### config.mk
export PLATFORM = ihp-sg13g2
export DESIGN_NAME = settings_frame_collector
export DESIGN_NICKNAME = d
export VERILOG_FILES = /design/src/rtl/settings_frame_collector.sv
export SDC_FILE = /design/constraint.sdc
export NUM_CORES = 1
export LEC_CHECK = 0
export BUFFER_PORTS_ARGS = -buffer_cell sg13g2_buf_2
export CORE_ASPECT_RATIO = 0.9
export CORE_UTILIZATION = 51
export DETAILED_ROUTE_END_ITERATION = 16
export GPL_ROUTABILITY_DRIVEN = 0
export HOLD_SLACK_MARGIN = 0.1
export PLACE_DENSITY = 0.74
export SLEW_MARGIN = 20
export SYNTH_ARGS = -nofsm -noshare
export SYNTH_HDL_FRONTEND = slang
export SYNTH_SLANG_ARGS = --single-unit
### constraint.sdc
create_clock -name clk -period 1.3 [get_ports clk]
set_input_delay 0.26 -clock clk [delete_from_list [all_inputs] [get_ports clk]]
set_output_delay 0.26 -clock clk [all_outputs]
set_load 0.05 [all_outputs]
### src/rtl/settings_frame_collector.sv
`default_nettype none
// ============================================================================
// Module   : settings_frame_collector
// Brief    : Gathers a 5-byte settings frame (cmd + int32 LE) from the UART
//            byte stream, launches the settings data handler and tracks it.
// Option   : define SETTINGS_RX_TIMEOUT_EN to build the inter-byte timeout.
// Revision : 1.0 - initial release
// ============================================================================
module settings_frame_collector #(
  parameter int TIMEOUT_CYCLES = 1_000_000,
  parameter int TIMEOUT_W      = $clog2(TIMEOUT_CYCLES + 1)
) (
  input  logic       clk,
  input  logic       rst,
  input  logic       rx_valid,
  input  logic [7:0] rx_data,
  output logic       handler_start,
  input  logic       handler_busy,
  input  logic       handler_done,
  input  logic [2:0] buf_rd_addr,
  output logic [7:0] buf_rd_data,
  output logic       busy,
  output logic       frame_ok,
  output logic       frame_fail,
  output logic       rx_drop,
  output logic       rx_timeout
);

  typedef enum logic [2:0] {
    S_IDLE      = 3'd0,
    S_COLLECT   = 3'd1,
    S_LAUNCH    = 3'd2,
    S_WAIT_ACK  = 3'd3,
    S_WAIT_DONE = 3'd4
  } state_t;

  state_t     state_q;
  logic [2:0] byte_cnt_q;
  logic [7:0] buf_q [0:4];
  logic       done_seen_q;
  logic       handler_start_q;
  logic       frame_ok_q;
  logic       frame_fail_q;
  logic       rx_drop_q;

`ifdef SETTINGS_RX_TIMEOUT_EN
  localparam logic [TIMEOUT_W-1:0] c_TMO_LAST = TIMEOUT_W'(TIMEOUT_CYCLES - 1);
  logic [TIMEOUT_W-1:0] tmo_cnt_q;
  logic                 rx_timeout_q;
`endif

  always_ff @(posedge clk) begin
    if (rst) begin
      state_q         <= S_IDLE;
      byte_cnt_q      <= 3'd0;
      done_seen_q     <= 1'b0;
      handler_start_q <= 1'b0;
      frame_ok_q      <= 1'b0;
      frame_fail_q    <= 1'b0;
      rx_drop_q       <= 1'b0;
      for (int i = 0; i < 5; i++) buf_q[i] <= 8'h00;
`ifdef SETTINGS_RX_TIMEOUT_EN
      tmo_cnt_q       <= '0;
      rx_timeout_q    <= 1'b0;
`endif
    end else begin
      handler_start_q <= 1'b0;
      frame_ok_q      <= 1'b0;
      frame_fail_q    <= 1'b0;
      // A frame is in flight: further bytes are discarded, not buffered
      rx_drop_q       <= rx_valid && (state_q inside {S_LAUNCH, S_WAIT_ACK, S_WAIT_DONE});
`ifdef SETTINGS_RX_TIMEOUT_EN
      rx_timeout_q    <= 1'b0;
`endif
      case (state_q)
        S_IDLE: begin
          if (rx_valid) begin
            buf_q[0]   <= rx_data;
            byte_cnt_q <= 3'd1;
            state_q    <= S_COLLECT;
`ifdef SETTINGS_RX_TIMEOUT_EN
            tmo_cnt_q  <= '0;
`endif
          end
        end
        S_COLLECT: begin
          if (rx_valid) begin
            buf_q[byte_cnt_q] <= rx_data;
`ifdef SETTINGS_RX_TIMEOUT_EN
            tmo_cnt_q <= '0;
`endif
            if (byte_cnt_q == 3'd4) begin
              byte_cnt_q      <= 3'd0;
              done_seen_q     <= 1'b0;
              handler_start_q <= 1'b1;
              state_q         <= S_LAUNCH;
            end else begin
              byte_cnt_q <= byte_cnt_q + 3'd1;
            end
          end
`ifdef SETTINGS_RX_TIMEOUT_EN
          else if (tmo_cnt_q == c_TMO_LAST) begin
            rx_timeout_q <= 1'b1;
            byte_cnt_q   <= 3'd0;
            tmo_cnt_q    <= '0;
            state_q      <= S_IDLE;
          end else begin
            tmo_cnt_q <= tmo_cnt_q + TIMEOUT_W'(1);
          end
`endif
        end
        S_LAUNCH: state_q <= S_WAIT_ACK;
        S_WAIT_ACK: begin
          // Busy still low here means the handler ignored the start
          if (handler_busy) begin
            state_q <= S_WAIT_DONE;
          end else begin
            frame_fail_q <= 1'b1;
            state_q      <= S_IDLE;
          end
        end
        S_WAIT_DONE: begin
          if (!handler_busy) begin
            frame_ok_q   <= done_seen_q | handler_done;
            frame_fail_q <= ~(done_seen_q | handler_done);
            state_q      <= S_IDLE;
          end else if (handler_done) begin
            done_seen_q <= 1'b1;
          end
        end
        default: state_q <= S_IDLE;
      endcase
    end
  end

  always_comb begin
    buf_rd_data = 8'h00;
    if (buf_rd_addr <= 3'd4) buf_rd_data = buf_q[buf_rd_addr];
  end

  assign busy          = (state_q != S_IDLE);
  assign handler_start = handler_start_q;
  assign frame_ok      = frame_ok_q;
  assign frame_fail    = frame_fail_q;
  assign rx_drop       = rx_drop_q;
`ifdef SETTINGS_RX_TIMEOUT_EN
  assign rx_timeout    = rx_timeout_q;
`else
  assign rx_timeout    = 1'b0;
`endif

endmodule
`default_nettype wire

==> results of run 1 <==
[metrics by stage]
| stage | utilization [%] | std cells | hold slack [ps] | power, mW |
|---|---|---|---|---|
| after floorplan | - | 316 | 278 | 2.34 |
| after global placement | 59.8 | 351 | 288 | 2.40 |
| after detailed placement | 59.8 | 351 | 296 | 2.40 |
| after CTS | 61.4 | 365 | 158 | 3.01 |
| after global routing | 61.5 | 365 | 154 | 3.09 |
| final | 61.5 | 365 | 172 | 3.00 |
[power groups by stage]
stage                     combinational [mW]  sequential (mW)  clock, mW
after detailed placement               0.209             2.19          0
after floorplan                        0.156             2.19          0
after CTS                              0.210             2.16      0.638
after global placement                 0.208             2.19          0
final                                  0.213             2.16      0.623
after global routing                   0.233             2.16      0.697
[kinds of logic after synthesis]
logic type             count (synthesis)  share of synthesized area (%)
other                                  2                          0.297
AO/OA/AOI/OAI                         37                           7.24
buffers and inverters                 23                           4.13
AND/OR/NAND/NOR                      106                           19.3
flip-flops                            51                           51.2
multiplexers                          47                           17.9
[layout by cell type (no fill, tap or decap)]
master    count
a21o_1        1
a21oi_1      17
a22oi_1       8
and2_1        3
and3_1        1
and4_1        1
buf_1        16
buf_2        32
buf_4        13
buf_8         2
dfrbpq_1     51
inv_1         9
mux2_1       46
mux4_1        1
nand2_1      32
nand2_2       2
nand2b_1      3
nand3_1       3
nand4_1       2
nor2_1        7
nor2_2        2
nor2b_1      38
nor2b_2       1
nor3_1        5
nor3_2        1
nor4_1        1
o21ai_1      11
or2_2         1
or3_2         1
or4_1         2
tiehi        51
tielo         1
[registers in the layout, summed over array words and instances, names as in the netlist]
name and flops:
buf_q 40, byte_cnt_q 3, done_seen_q 1, frame_fail 1
frame_ok 1, handler_start 1, rx_drop 1, state_q 3
[repair_timing]
action                                  4_1_cts  5_1_grt
hold buffers                                  0        0
resized for setup                             0        3
endpoints found under the setup margin        0        3
[worst max-delay path: stages (launching register included)]
cell and delay (ps):
dfrbpq_1 270, buf_1 150, inv_1 100, nand2_1 50
buf_2 150
[per-layer routing]
metal / global-route usage (%) / wire length [um] / up-vias
Metal5: 0 / 0 / -
Metal3: 10.2 / 3630 / 14
Metal2: 17.2 / 4470 / 883
Metal1: - / - / 1087
Metal4: 0 / 71 / 0
[worst paths after layout]
path / to / slack (ps) / depth (start not counted)
min: frame_fail$_SDFF_PP0_ / 170 / 2
min reg2reg: buf_q[4][4]$_SDFFCE_PN0P_ / 310 / 2
max: busy / 80 / 4
max reg2reg: buf_q[0][0]$_SDFFCE_PN0P_ / 220 / 6
[area by class of cell]
| class | instances | area (sq um) |
|---|---|---|
| fillers | 493 | 3580 |
| flip-flops and latches | 51 | 2500 |
| multi-input cells | 190 | 2170 |
| repair buffers | 54 | 512 |
| tie cells | 52 | 377 |
| clock buffers | 9 | 131 |
| clock inverters | 5 | 27.2 |
| inverters | 4 | 21.8 |
==> qor.csv, run 1 <==
stage;metric;value;unit
status;status;complete, no violations;
worst_setup_path;Worst Setup End Kind;output pin;
yosys;synth unique cells;32;
power_and_ir_drop;Psw;0.488;mW
power_and_ir_drop;Leak;249;nW
yosys;top-count cell post-synth;dfrbpq_1;
timing;Fmax;821;MHz
drt;Vias;1984;
power_and_ir_drop;IR Drop Worst-Case VDD;7830;uV
cells_and_area;nets@finish;378;
cts;Clk pin slew, worst setup/hold paths;50;ps
timing;minimum clock period;1220;ps
cells_and_area;share of cells above drive strength 1;15.1;%
timing;clk_skew;5.07;ps
yosys;Synth top cells by count;dfrbpq_1, mux2_1, nor2b_1;
yosys;Area contributors post-synth;dfrbpq_1, mux2_1, nor2b_1, nand2_1, a21oi_1;
drt;DR WL/cell;22.4;um
yosys;top-area cell type share of the netlist area;51.2;%
placed_design;Port Buffer Count;28;
worst_setup_path;r2r startpoint;byte_cnt_q[2]$_SDFFE_PP0P_;
yosys;Synth Instances;266;
power_and_ir_drop;Internal;2.51;mW
drt;DRT antenna net count;0;
power_and_ir_drop;Clock Power Share;20.8;%
worst_setup_path;peak fanout along the critical path;8;
timing;period utilization;93.7;%
power_and_ir_drop;Pwr Density;523;nW/um^2
cts;clock sink total;51;
drt;total iterations of the first detailed-routing run;4;
yosys;post-synthesis cell area;4880;sq um
worst_setup_path;crit path DAT;960;ps
cts;H-tree Lvls;3;
grt;grt total ovfl;0;
drt;drt total wl;8170;um
hold_path;hold_sp;handler_busy;
cts;clock buffer depth;2;
die;Die H;128;um
timing;RSZ-0062 raised after global routing;no;
timing;Rel. slew slack;91.8;%
run;maxcap violations;0;
die;die area;17700;sq um
yosys;biggest area consumer among synthesized cells;dfrbpq_1;
die;io pins;30;
worst_setup_path;Critical path origin;state_q[0]$_SDFFE_PP0P_;
die;core area;9320;sq um
die;Die X-Extent;138;um
cts;CTS buffer count;9;
timing;setup tns final;0;ps
drt;vias per cell;5.44;
timing;Tightest Pin Transition;205;ps
cells_and_area;synth-to-layout area growth;17.5;%
worst_setup_path;Setup Crit Path Kind;register to output pin;
cells_and_area;# diodes;0;
power_and_ir_drop;Comb power frac;7.1;%
worst_setup_path;WP data required;1040;ps
die;# Taps;0;
drt;Residual DRC;0;
yosys;flops & latches, synth;51;
placed_design;placed cell area;5570;sq um
grt;GRT Total Usage;6.59;%
yosys;sequential cell area fraction in the yosys report;51.2;%
power_and_ir_drop;Switching Share;16.3;%
hold_path;Tightest Hold Check Type;input pin to register;
placed_design;Placement Setup Slack;33.7;ps
timing;endpoints failing setup;0;
die;Initial Utilization;52.4;%
timing;max-fanout violation count;0;
timing;fin. max-slew vios;0;
grt;antenna violations before repair;0;
cts;Setup Buffers After CTS;0;
yosys;Primary FF master, synth;dfrbpq_1;
power_and_ir_drop;Seq pwr share;72.1;%
cts;clock root buffer;buf_4;
die;row count;24;
timing;fin worst setup slack;81.4;ps
grt;maximum number of pins on one net before global-route repair;9;
placed_design;Post-DP HPWL;6090;um
grt;first-pass GRT wire length;13000;um
cts;worst skew pair latency;230;ps
yosys;yosys warns;1;
timing;Final Hold Fails;0;
worst_setup_path;crit path launch type;register;
grt;vias in the first global route;2094;
drt;Starting DRT DRC Count;73;
cells_and_area;post-route cell area;5740;sq um
cts;CTS tree;built;
yosys;syn_area_per_cell;18.4;sq um
Note: power is estimated with default switching activity, not from simulation.
==> inputs of run 2 (changes only) <==
--- a/config.mk
+++ b/config.mk
@@ -13,4 +13,5 @@
 export HOLD_SLACK_MARGIN = 0.1
 export PLACE_DENSITY = 0.74
+export REMOVE_ABC_BUFFERS = 1
 export SLEW_MARGIN = 20
 export SYNTH_ARGS = -nofsm -noshare
==> constraint.sdc (replaced) <==
create_clock -name clk -period 1.3 [get_ports clk]
set_input_delay 0.195 -clock clk [delete_from_list [all_inputs] [get_ports clk]]
set_output_delay 0.195 -clock clk [all_outputs]
set_load 0.05 [all_outputs]
==> qor.csv, run 2 (same netlist as run 1, synthesis figures left out) <==
stage;metric;value;unit
status;status;complete, no violations;
power_and_ir_drop;Leak;249;nW
timing;max-fanout violation count;0;
drt;Starting DRT DRC Count;108;
cts;clock root buffer;buf_4;
cts;CTS buffer count;9;
cells_and_area;nets@finish;375;
drt;Vias;1994;
timing;clk_skew;5.68;ps
drt;total iterations of the first detailed-routing run;4;
worst_setup_path;worst path cell trace;dlygate4sd3_1 -> buf_2 -> nor2b_2 -> nand3_1 -> or3_2 -> mux2_1;
cells_and_area;Largest register FFs;40;
timing;Tightest Pin Transition;277;ps
cts;Setup Buffers After CTS;0;
placed_design;Port Buffer Count;28;
cells_and_area;Largest regs;buf_q (40), byte_cnt_q (3), state_q (3);
drt;DR WL/cell;22.7;um
power_and_ir_drop;Pwr Density;523;nW/um^2
drt;DRT antenna net count;0;
grt;GRT Total Usage;6.90;%
grt;vias in the first global route;2116;
worst_setup_path;CP max stage delay;360;ps
cts;CTS tree;built;
placed_design;Post-DP HPWL;6060;um
worst_setup_path;Worst Setup End Kind;register;
drt;drt total wl;8220;um
cells_and_area;commonest non-fill, non-tap cells in the layout;dfrbpq_1, tiehi, mux2_1;
cts;clock sink total;51;
cts;clock buffer depth;2;
worst_setup_path;crit path DAT;1340;ps
die;Die H;128;um
hold_path;Tightest Hold Check Type;input pin to register;
die;row count;24;
cells_and_area;synth-to-layout area growth;16.8;%
timing;fin. max-slew vios;0;
timing;Hold WS;167;ps
cells_and_area;Fill cells;499;
grt;maximum number of pins on one net before global-route repair;9;
worst_setup_path;internal reg-to-reg setup slack;150;ps
drt;Residual DRC;0;
timing;setup tns final;0;ps
cells_and_area;# diodes;0;
cts;Clk pin slew, worst setup/hold paths;50;ps
worst_setup_path;Worst path slowest cell;dlygate4sd3_1;
die;# Taps;0;
timing;Fmax;812;MHz
die;die area;17700;sq um
worst_setup_path;Setup Crit Path Kind;input pin to register;
cts;H-tree Lvls;3;
timing;Rel. slew slack;89.0;%
cells_and_area;Finished Core Util;61.2;%
worst_setup_path;WP data required;1410;ps
die;Initial Utilization;52.4;%
timing;minimum clock period;1230;ps
worst_setup_path;peak fanout along the critical path;8;
cts;worst skew pair latency;230;ps
worst_setup_path;crit path launch type;input pin;
cells_and_area;area occupied by multi-input gates;2170;sq um
timing;Final Hold Fails;0;
timing;period utilization;94.8;%
cells_and_area;Reg with most FFs;buf_q;
timing;RSZ-0062 raised after global routing;no;
cells_and_area;Sequential Area;2500;sq um
die;Die X-Extent;138;um
timing;endpoints failing setup;0;
grt;antenna violations before repair;0;
grt;first-pass GRT wire length;13400;um
grt;grt total ovfl;0;
die;io pins;30;
cells_and_area;share of cells above drive strength 1;14.1;%
drt;vias per cell;5.51;
power_and_ir_drop;IR Drop Worst-Case VDD;7060;uV
die;core area;9320;sq um
run;maxcap violations;0;
run 2: path summary, 6_finish.rpt:
check,end,depth (start not counted),startpoint
setup / recovery,buf_q[3][6]$_SDFFCE_PN0P_,6,rst
hold reg to reg,buf_q[4][3]$_SDFFCE_PN0P_,2,buf_q[4][3]$_SDFFCE_PN0P_
hold / removal,buf_q[4][7]$_SDFFCE_PN0P_,3,rx_data[7]
setup reg to reg,buf_q[2][2]$_SDFFCE_PN0P_,5,state_q[1]$_SDFFE_PP0P_
run 2: through the flow:
stage                     worst slack, ps  cells  instance area, sq um  total power [mW]
after detailed placement              110    346                  5510              2.40
after global routing                 27.3    362                  5700              3.09
after CTS                            43.1    362                  5700              3.00
after global placement                124    346                  5510              2.39
after floorplan                       181    297                  5070              2.31
final                                68.2    362                  5700              2.99
run 2: cell type report:
type	count	area share, %
tie cells	52	6.62
clock inverters	5	0.477
inverters	4	0.382
clock buffers	9	2.29
multi-input cells	190	38.0
flip-flops and latches	51	43.8
repair buffers	51	8.40
run 2: what timing repair did:
item | CTS | global route
hold endpoints to repair | 2 | 0
endpoints found under the setup margin | 0 | 2
gates resized for setup | 0 | 1
hold buffers | 2 | 0
run 2: power by group:
part	internal (mW)	switching [mW]	total, mW
Combinational	0.0933	0.119	0.212
Sequential	2.15	0.0126	2.16
Clock	0.267	0.343	0.610
run 2: worst max-delay path: cells and delay by family:
kind	cells	cell delay (ps)
and+or+nand+nor	3	510
buffers and inverters	2	460
muxes	1	180
run 2: routing by layer:
metal	GRT usage, %	vias to the layer above	routed length, um
Metal5	0	-	0
Metal4	0.138	0	262
Metal3	10.4	41	3430
Metal2	18.3	867	4530
Metal1	-	1086	-
==> inputs of run 3 (changes only) <==
Settings changed: CORE_UTILIZATION 51 to 50, PLACE_DENSITY 0.74 to 0.76, SETUP_SLACK_MARGIN set to 0.5.
Clock period 1.3 ns to 1 ns, I/O delays scaled along.
==> qor.csv, run 3 (same netlist as run 1, synthesis figures left out) <==
stage;metric;value;unit
status;status;finished with violations;
status;failing checks;setup timing;
cells_and_area;commonest non-fill, non-tap cell in the layout;tiehi;
drt;DRT antenna net count;0;
die;Die H;129;um
die;# Taps;0;
cells_and_area;synth-to-layout area growth;31.8;%
placed_design;Placement Setup Slack;-32.2;ps
cells_and_area;Largest register FFs;40;
worst_setup_path;worst path cell trace;mux2_1 -> a22oi_1 -> o21ai_1 -> buf_4;
cts;CTS tree;built;
die;die area;17900;sq um
grt;antenna violations before repair;0;
placed_design;placed cell area;5710;sq um
worst_setup_path;crit path launch type;register;
timing;fin worst setup slack;-46.3;ps
timing;endpoints failing setup;5;
hold_path;hold_sp;handler_busy;
drt;Starting DRT DRC Count;105;
cells_and_area;Non-Filler Instances;394;
drt;wire length on Metal2;5040;um
drt;Vias;2102;
hold_path;Tightest Hold Check Type;input pin to register;
timing;Fmax;956;MHz
cells_and_area;area occupied by multi-input gates;2330;sq um
timing;minimum clock period;1050;ps
drt;vias per cell;5.34;
die;row count;24;
timing;RSZ-0062 raised after global routing;yes;
drt;Residual DRC;0;
run;maxcap violations;0;
drt;total iterations of the first detailed-routing run;4;
worst_setup_path;Worst path slowest cell;dfrbpq_2;
grt;grt total ovfl;0;
hold_path;Hold EP;frame_fail$_SDFF_PP0_;
cells_and_area;# diodes;0;
worst_setup_path;reg2reg path depth;5;
cts;clock root buffer;buf_4;
power_and_ir_drop;Overall Power;3.96;mW
hold_path;worst hold stages;2;
worst_setup_path;CP max stage delay;200;ps
die;Initial Utilization;51.9;%
cts;clock buffer depth;2;
worst_setup_path;Setup Crit Path Kind;register to output pin;
timing;Final Hold Fails;0;
power_and_ir_drop;Leak;225;nW
cts;H-tree Lvls;3;
drt;Metal4 wire len;230;um
timing;clk_skew;4.68;ps
die;Die X-Extent;139;um
worst_setup_path;r2r startpoint;byte_cnt_q[0]$_SDFFE_PP0P_;
cells_and_area;nets@finish;407;
cts;Clk pin slew, worst setup/hold paths;50;ps
grt;GRT Total Usage;7.25;%
drt;Metal3 routed WL;3860;um
timing;max-fanout violation count;0;
cells_and_area;Fill cells;455;
cells_and_area;Reg with most FFs;buf_q;
grt;first-pass GRT wire length;14200;um
timing;period utilization;105;%
cells_and_area;Largest regs;buf_q (40), byte_cnt_q (3), state_q (3);
placed_design;placed insts;362;
worst_setup_path;internal reg-to-reg setup slack;50;ps
timing;Tightest Pin Transition;189;ps
grt;vias in the first global route;2247;
power_and_ir_drop;IR Drop Worst-Case VDD;4060;uV
placed_design;Port Buffer Count;28;
cells_and_area;Sequential Area;2520;sq um
worst_setup_path;Reg2Reg Capture Point;buf_q[1][6]$_SDFFCE_PN0P_;
cts;CTS buffer count;9;
cts;clock sink total;51;
timing;Rel. slew slack;92.4;%
die;io pins;30;
cts;worst skew pair latency;240;ps
die;core area;9410;sq um
cells_and_area;commonest non-fill, non-tap cells in the layout;tiehi, mux2_1, dfrbpq_1;
drt;DR WL/cell;23.2;um
timing;fin. max-slew vios;0;
worst_setup_path;peak fanout along the critical path;2;
worst_setup_path;Worst Setup End Kind;output pin;
drt;drt total wl;9130;um
cells_and_area;share of cells above drive strength 1;31.0;%
timing;setup tns final;-116;ps
grt;maximum number of pins on one net before global-route repair;9;
worst_setup_path;crit path DAT;900;ps
cells_and_area;post-route cell area;6440;sq um
worst_setup_path;WP data required;850;ps
placed_design;Post-DP HPWL;6460;um
power_and_ir_drop;Pwr Density;616;nW/um^2
==> run 3: worst max-delay path, delay by kind of cell, from the launching register on <==
| family | cells | cell delay, ps |
|---|---|---|
| AOI/OAI and AO/OA | 2 | 190 |
| buffers and inverters | 1 | 170 |
| DFF | 1 | 200 |
| muxes | 1 | 100 |
==> run 3: how the worst max path moves through the flow <==
stage                                     from                         to  depth (start not counted)
finish               buf_q[1][3]$_SDFFCE_PN0P_             buf_rd_data[3]                          4
global route         buf_q[1][3]$_SDFFCE_PN0P_             buf_rd_data[3]                          4
floorplan           byte_cnt_q[0]$_SDFFE_PP0P_  buf_q[1][0]$_SDFFCE_PN0P_                          4
CTS                  buf_q[0][3]$_SDFFCE_PN0P_             buf_rd_data[3]                          4
detailed placement                    rx_valid  buf_q[4][7]$_SDFFCE_PN0P_                          7
global placement                      rx_valid  buf_q[4][4]$_SDFFCE_PN0P_                          7
==> run 3: stage by stage <==
step	hold slack, ps	util [%]
6_report	49.5	68.4
5_1_grt	20.3	68.4
4_1_cts	34.9	65.7
3_3_place_gp	286	60.7
3_5_place_dp	298	60.7
2_1_floorplan	203	-
==> run 3: timing repair <==
action                                  4_1_cts  5_1_grt
hold endpoints to repair                      5        3
pin swaps                                    15       41
endpoints found under the setup margin       64       64
gates resized for setup                      47       44
setup buffers                                 8       10
==> run 3: area by class of cell <==
| type | count | area share, % |
|---|---|---|
| Sequential cell | 51 | 39.2 |
| Multi-Input combinational cell | 190 | 36.2 |
| Inverter | 4 | 0.366 |
| Timing Repair Buffer | 83 | 15.9 |
| Clock buffer | 9 | 2.03 |
| Clock inverter | 5 | 0.423 |
| Tie cell | 52 | 5.86 |
==> run 3: metal layers <==
metal	vias up	share of wire [%]	GRT usage [%]
Metal1	1153	-	-
Metal4	0	2.5	0.299
Metal5	-	0	0
Metal2	917	55	18.8
Metal3	32	42	11.1
==> run 3: power by group <==
part / internal, mW / total, mW / switching [mW]
combinational: 0.169 / 0.349 / 0.180
sequential: 2.80 / 2.82 / 0.0158
clock: 0.347 / 0.794 / 0.447
